<file path="src/rtl/sap_pkg.sv">
// rtl/sap_pkg.sv - shared constants for the SAP control sequencer and datapath
package sap_pkg;

  // T-states per instruction and the width of the step register
  localparam int NUM_T = 6;
  localparam int T_W   = 3;

  localparam logic [T_W-1:0] T0 = 3'd0;
  localparam logic [T_W-1:0] T1 = 3'd1;
  localparam logic [T_W-1:0] T2 = 3'd2;
  localparam logic [T_W-1:0] T3 = 3'd3;
  localparam logic [T_W-1:0] T4 = 3'd4;
  localparam logic [T_W-1:0] T5 = 3'd5;

  // Opcodes live in IR[7:4]; anything not listed here executes as NOP
  localparam logic [3:0] OP_NOP = 4'h0;
  localparam logic [3:0] OP_LDA = 4'h1;
  localparam logic [3:0] OP_ADD = 4'h2;
  localparam logic [3:0] OP_SUB = 4'h3;
  localparam logic [3:0] OP_STA = 4'h4;
  localparam logic [3:0] OP_LDI = 4'h5;
  localparam logic [3:0] OP_JMP = 4'h6;
  localparam logic [3:0] OP_JC  = 4'h7;
  localparam logic [3:0] OP_JZ  = 4'h8;
  localparam logic [3:0] OP_OUT = 4'hE;
  localparam logic [3:0] OP_HLT = 4'hF;

  // Control-word bit positions, shared with the datapath top
  localparam int CW_PC_INC     = 0;
  localparam int CW_PC_JUMP    = 1;
  localparam int CW_PC_CLR     = 2;
  localparam int CW_PC_OE      = 3;
  localparam int CW_MAR_LOAD   = 4;
  localparam int CW_RAM_OE     = 5;
  localparam int CW_RAM_WE     = 6;
  localparam int CW_IR_LOAD    = 7;
  localparam int CW_IR_OE      = 8;
  localparam int CW_A_LOAD     = 9;
  localparam int CW_A_OE       = 10;
  localparam int CW_B_LOAD     = 11;
  localparam int CW_ALU_OE     = 12;
  localparam int CW_ALU_SUB    = 13;
  localparam int CW_FLAGS_LOAD = 14;
  localparam int CW_OUT_LOAD   = 15;
  localparam int CW_W          = 16;

  typedef logic [CW_W-1:0] ctrl_word_t;

  // Fetch is identical for every opcode, so it is decoded here once
  function automatic ctrl_word_t fetch_word(input logic [T_W-1:0] t);
    ctrl_word_t w;
    w = '0;
    case (t)
      T0: begin
        w[CW_PC_OE]    = 1'b1;
        w[CW_MAR_LOAD] = 1'b1;
      end
      T1: w[CW_PC_INC] = 1'b1;
      T2: begin
        w[CW_RAM_OE]  = 1'b1;
        w[CW_IR_LOAD] = 1'b1;
      end
      default: w = '0;
    endcase
    return w;
  endfunction

endpackage

</file>
<file path="src/rtl/sap_step_counter.sv">
// rtl/sap_step_counter.sv - T-state register with clear, hold and wrap
module sap_step_counter
  import sap_pkg::*;
(
  input  logic           clk,
  input  logic           rstn,
  input  logic           clr,
  input  logic           hold,
  output logic [T_W-1:0] t_state
);

  // Advance one step per clock, wrapping after the last T-state; hold freezes it
  always_ff @(posedge clk) begin
    if (rstn) begin
      t_state <= T0;
    end else if (clr) begin
      t_state <= T0;
    end else if (hold) begin
      t_state <= t_state;
    end else if (t_state >= T_W'(NUM_T - 1)) begin
      t_state <= T0;
    end else begin
      t_state <= t_state + T_W'(1);
    end
  end

endmodule

</file>
<file path="src/rtl/sap_control_sequencer.sv">
// rtl/sap_control_sequencer.sv - microcode sequencer for the 8-bit bus CPU
module sap_control_sequencer
  import sap_pkg::*;
(
  input  logic           clk,
  input  logic           rstn,
  input  logic           clr,
  input  logic [3:0]     opcode,
  input  logic           flag_c,
  input  logic           flag_z,
  output logic           pc_inc,
  output logic           pc_jump,
  output logic           pc_clr,
  output logic           pc_oe,
  output logic           mar_load,
  output logic           ram_oe,
  output logic           ram_we,
  output logic           ir_load,
  output logic           ir_oe,
  output logic           a_load,
  output logic           a_oe,
  output logic           b_load,
  output logic           alu_oe,
  output logic           alu_sub,
  output logic           flags_load,
  output logic           out_load,
  output logic           halted,
  output logic [T_W-1:0] t_state
);

  ctrl_word_t cw;

  sap_step_counter u_step_counter (
    .clk     (clk),
    .rstn    (rstn),
    .clr     (clr),
    .hold    (halted),
    .t_state (t_state)
  );

  // HLT latches here at the end of T3; only reset or a soft clear releases it
  always_ff @(posedge clk) begin
    if (rstn) begin
      halted <= 1'b0;
    end else if (clr) begin
      halted <= 1'b0;
    end else if (!halted && (t_state == T3) && (opcode == OP_HLT)) begin
      halted <= 1'b1;
    end
  end

  // Decode the control word from step, opcode and flags; reset, clear and halt override
  always_comb begin
    cw = '0;
    if (rstn) begin
      cw = '0;
    end else if (clr) begin
      cw[CW_PC_CLR] = 1'b1;
    end else if (!halted) begin
      case (t_state)
        T0, T1, T2: cw = fetch_word(t_state);
        T3: begin
          case (opcode)
            OP_LDA, OP_ADD, OP_SUB, OP_STA: begin
              cw[CW_IR_OE]    = 1'b1;
              cw[CW_MAR_LOAD] = 1'b1;
            end
            OP_LDI: begin
              cw[CW_IR_OE]  = 1'b1;
              cw[CW_A_LOAD] = 1'b1;
            end
            OP_JMP: begin
              cw[CW_IR_OE]   = 1'b1;
              cw[CW_PC_JUMP] = 1'b1;
            end
            OP_JC: begin
              cw[CW_IR_OE]   = flag_c;
              cw[CW_PC_JUMP] = flag_c;
            end
            OP_JZ: begin
              cw[CW_IR_OE]   = flag_z;
              cw[CW_PC_JUMP] = flag_z;
            end
            OP_OUT: begin
              cw[CW_A_OE]     = 1'b1;
              cw[CW_OUT_LOAD] = 1'b1;
            end
            default: cw = '0;
          endcase
        end
        T4: begin
          case (opcode)
            OP_LDA: begin
              cw[CW_RAM_OE] = 1'b1;
              cw[CW_A_LOAD] = 1'b1;
            end
            OP_ADD, OP_SUB: begin
              cw[CW_RAM_OE] = 1'b1;
              cw[CW_B_LOAD] = 1'b1;
            end
            OP_STA: begin
              cw[CW_A_OE]   = 1'b1;
              cw[CW_RAM_WE] = 1'b1;
            end
            default: cw = '0;
          endcase
        end
        T5: begin
          case (opcode)
            OP_ADD, OP_SUB: begin
              cw[CW_ALU_OE]     = 1'b1;
              cw[CW_A_LOAD]     = 1'b1;
              cw[CW_FLAGS_LOAD] = 1'b1;
              cw[CW_ALU_SUB]    = (opcode == OP_SUB);
            end
            default: cw = '0;
          endcase
        end
        default: cw = '0;
      endcase
    end
  end

  assign pc_inc     = cw[CW_PC_INC];
  assign pc_jump    = cw[CW_PC_JUMP];
  assign pc_clr     = cw[CW_PC_CLR];
  assign pc_oe      = cw[CW_PC_OE];
  assign mar_load   = cw[CW_MAR_LOAD];
  assign ram_oe     = cw[CW_RAM_OE];
  assign ram_we     = cw[CW_RAM_WE];
  assign ir_load    = cw[CW_IR_LOAD];
  assign ir_oe      = cw[CW_IR_OE];
  assign a_load     = cw[CW_A_LOAD];
  assign a_oe       = cw[CW_A_OE];
  assign b_load     = cw[CW_B_LOAD];
  assign alu_oe     = cw[CW_ALU_OE];
  assign alu_sub    = cw[CW_ALU_SUB];
  assign flags_load = cw[CW_FLAGS_LOAD];
  assign out_load   = cw[CW_OUT_LOAD];

  // Bus has a single driver per cycle, the PC never sees inc+jump, and pc_clr follows clr
  always_ff @(posedge clk) begin
    if (!rstn) begin
      assert ($onehot0({pc_oe, ram_oe, ir_oe, a_oe, alu_oe}));
      assert (!(pc_inc && pc_jump));
      assert (!pc_clr || clr);
    end
  end

endmodule

</file>
<file path="config.mk">
export PLATFORM = ihp-sg13g2
export DESIGN_NAME = sap_control_sequencer
export DESIGN_NICKNAME = d
export VERILOG_FILES = /design/src/rtl/sap_pkg.sv /design/src/rtl/sap_step_counter.sv /design/src/rtl/sap_control_sequencer.sv
export SDC_FILE = /design/constraint.sdc
export NUM_CORES = 1
export LEC_CHECK = 0
export ABC_AREA = 1
export BUFFER_PORTS_ARGS = -buffer_cell sg13g2_buf_2
export CORE_AREA = 24 24 87 90
export DETAILED_ROUTE_END_ITERATION = 10
export DIE_AREA = 0 0 111 114
export PLACE_DENSITY = 0.48
export REMOVE_ABC_BUFFERS = 1
export SLEW_MARGIN = 30
export SYNTH_ARGS = -nofsm -noshare
export SYNTH_HDL_FRONTEND = slang
export SYNTH_SLANG_ARGS = --single-unit
</file>
<file path="constraint.sdc">
create_clock -name clk -period 1 [get_ports clk]
set_clock_uncertainty 0.15 [all_clocks]
set_input_delay 0 -clock clk [delete_from_list [all_inputs] [get_ports clk]]
set_output_delay 0 -clock clk [all_outputs]
set_load 0.05 [all_outputs]
</file>
==> impl_results.md <==
* Outcome: finished, violations left
* Failing checks: negative setup slack
* CP Depth at 6
* PwrDens at ~290 mW/mm^2
* IO Pins at 29
* Global-route wire length before repair at ~4200 microns
* VDD IR-drop max at roughly 3 mV
* Cell area after layout at between 0.0015 and 0.002 sq mm
* Crit-path max cell delay at roughly 0.20 ns
* Initial DRC count at 35
* Die Y at 114 microns
* Gr usage total at slightly above 3%
* Grt total ovfl at 0
* Post-placement cell area at about 0.0012 sq mm
* Fin crit period at about 1.0 ns
* Share of cells above drive strength 1 at about two fifths
* Worst path slowest cell: dfrbpq_2
* Row count at 16
* Hold Vio Cnt, Final at 0
* Clock root cell: buf_2
* Via Count at 682
* Crit path buf inv count at 3
* Relative slew slack at 94.1%
* Worst Hold Depth at 5
* Die ar. at between 0.01 and 0.015 sq mm
* TNS Setup at -0.118 ns
* Clk buf depth at 2
* Fin worst setup slack at -0.0444 ns
* Core area at ~0.0038 sq mm
* Post-synthesis sequential area ratio at between 20% and 30%
* Vias in the first global route at 712
* Critical path fanouts, max at 5
* H-tree depth at 1
* Clk sinks at 4
* Die boundary width at approximately 110 microns
* DRT Pass-1 Iters at 4
* Drt total wl at 2730 microns
* Clk pin slew, worst setup/hold paths at approximately 0.03 ns
* Arrival time worst endpoint at 0.89 ns
* Hold Path Origin: rstn
* Vias per cell at between 4 and 5
* Peak Freq at roughly 0.96 GHz
* Most common cell after layout, fill and taps aside: buf_2
* Max cap viols at 0
* CTS tree: built
* Post-DP HPWL at 2290 microns
* Crit Reg-Reg Endpoint: u_step_counter.t_state[2]
* Cell mode on critical path: inv_2
* RSZ-0062 raised after global routing: true
* Diodes inserted at 0
* Slew Viols, Final at 0
* Tapcells at 0
* Worst skew pair latency at approximately 0.14 ns
* Leak at between 0.15 and 0.2 uW
* Reg2reg path depth at 6
* Non-filler instance count after layout at approximately 140
* CTS Buf Count at 3
* Final Cycle Share at 104%
* FF-to-FF Start: u_step_counter.t_state[2]
* Crit end category: primary output
* Starting Density at a little over a fifth
* Largest net degree at the start of global routing at 7
* Total Nets Final at about 150
* HP Class: primary input to flop
* Final antenna-violating net count at 0
* Initial antenna violation count at 0
* Filler Cell Count at between 200 and 300
* Cell Chain, Critical Path: inv_2 > nand3_1 > nor2_2 > inv_2 > o21ai_1 > buf_4
* Flop2flop setup slack at 0.12 ns
* Hold endpoint: u_step_counter.t_state[0]
* Final-report setup violation count at 6
* Delay-heaviest family, CP: buffers and inverters
* Crit Path Class: flop to primary output
* Placed Cells at 127
* IO Port Bufs at 28
* Max-fanout violation count at 0
* Post-Syn Area at 818 sq um
* Synth cell types at 18
* Post-Synthesis Cells at between 80 and 90
* Yosys reg bits at 4
* Wire length per cell at ~19 microns
* Worst slew pin tran at roughly 0.15 ns
* Number of synthesis warnings at 1
* Avg Cell Area, Syn at 9.63 sq um
* Critical path startpoint category: flop
* Most frequent cells in the layout: 20 x buf_2, 19 x nand2_1, 18 x buf_1
* Drt drc at 0
* GPL Wtd Cong at ~0.55
* Layout area overhead at 89.8%
* CP required at approximately 0.85 ns
-- layout make-up --
type | instances | area, sq um | area share (%)
Timing Repair Buffer | 51 | 635 | 40.9
Tie cell | 4 | 29.0 | 1.87
Sequential cell | 4 | 203 | 13.1
Clock buffer | 3 | 27.2 | 1.75
Multi-Input combinational cell | 62 | 557 | 35.9
Inverter | 17 | 102 | 6.54
-- cell usage after synthesis --
master	count	share of area, %
nand2_1	19	17
inv_1	16	11
nor2_1	15	13
nand3_1	7	7.8
o21ai_1	5	5.5
dfrbpq_1	4	24
nor2b_1	4	4.4
a21oi_1	3	3.3
nor2_2	2	2.7
nor3_1	2	2.2
a21o_1	1	1.6
and2_1	1	1.1
buf_1	1	0.89
inv_2	1	0.89
nand2_2	1	1.3
nand4_1	1	1.3
nor4_1	1	1.3
tiehi	1	0.89
-- per-stage QoR --
| step | total power (uW) | setup WS [ns] | utilization, % | hold WS (ns) |
|---|---|---|---|---|
| final | 450 | -0.0444 | 40.8 | 0.00748 |
| after global routing | 471 | -0.0950 | 40.8 | 0.0425 |
| after CTS | 433 | -0.0570 | 35.4 | 0.00916 |
| after detailed placement | 323 | 0.0429 | 30.9 | 0.0789 |
| after global placement | 323 | 0.0636 | 30.9 | 0.0741 |
| after floorplan | 282 | -0.334 | - | -0.0293 |
-- metal layers --
layer	share of wire [%]	GRT usage [%]	vias to the layer above	routed length, microns
Metal5	0	0	-	0
Metal3	48	5.23	15	1300
Metal2	50	7.17	291	1360
Metal1	-	-	376	-
Metal4	2.5	0	0	68
-- state kept, by name, summed over array words and instances, names as in the netlist --
name                    flops
u_step_counter.t_state      3
halted                      1
-- power by group --
group | internal, uW | switching [uW]
sequential | 223 | 3.56
clock | 58.6 | 45.3
combinational | 50.4 | 69.2
total | 332 | 118
-- cells by family after synthesis --
kind of cell           count (synthesis)  synth area share [%]
AND/OR/NAND/NOR                       53                  52.3
buffers and inverters                 18                  12.4
AO/OA/AOI/OAI                          9                  10.4
flip-flops                             4                  23.9
other                                  1                 0.887
-- worst max-delay path by stage --
stage,endpoint,startpoint
after floorplan,ram_oe,u_step_counter.t_state[2]
final,a_oe,u_step_counter.t_state[2]
after CTS,alu_sub,halted
after detailed placement,alu_sub,u_step_counter.t_state[0]
after global placement,alu_sub,u_step_counter.t_state[1]
after global routing,mar_load,u_step_counter.t_state[2]
-- worst min-delay path, delay by kind of cell --
kind | cells | cell delay, ns
AOI/OAI and AO/OA | 2 | 0.08
and+or+nand+nor | 1 | 0.04
buffers and inverters | 2 | 0.15
-- repair_timing --
action	4_1_cts	5_1_grt
setup buffers	2	9
hold buffers	0	0
setup endpoints to repair	14	15
pin swaps	4	7
gates resized for setup	26	21
(Power assumes the default switching activity.)
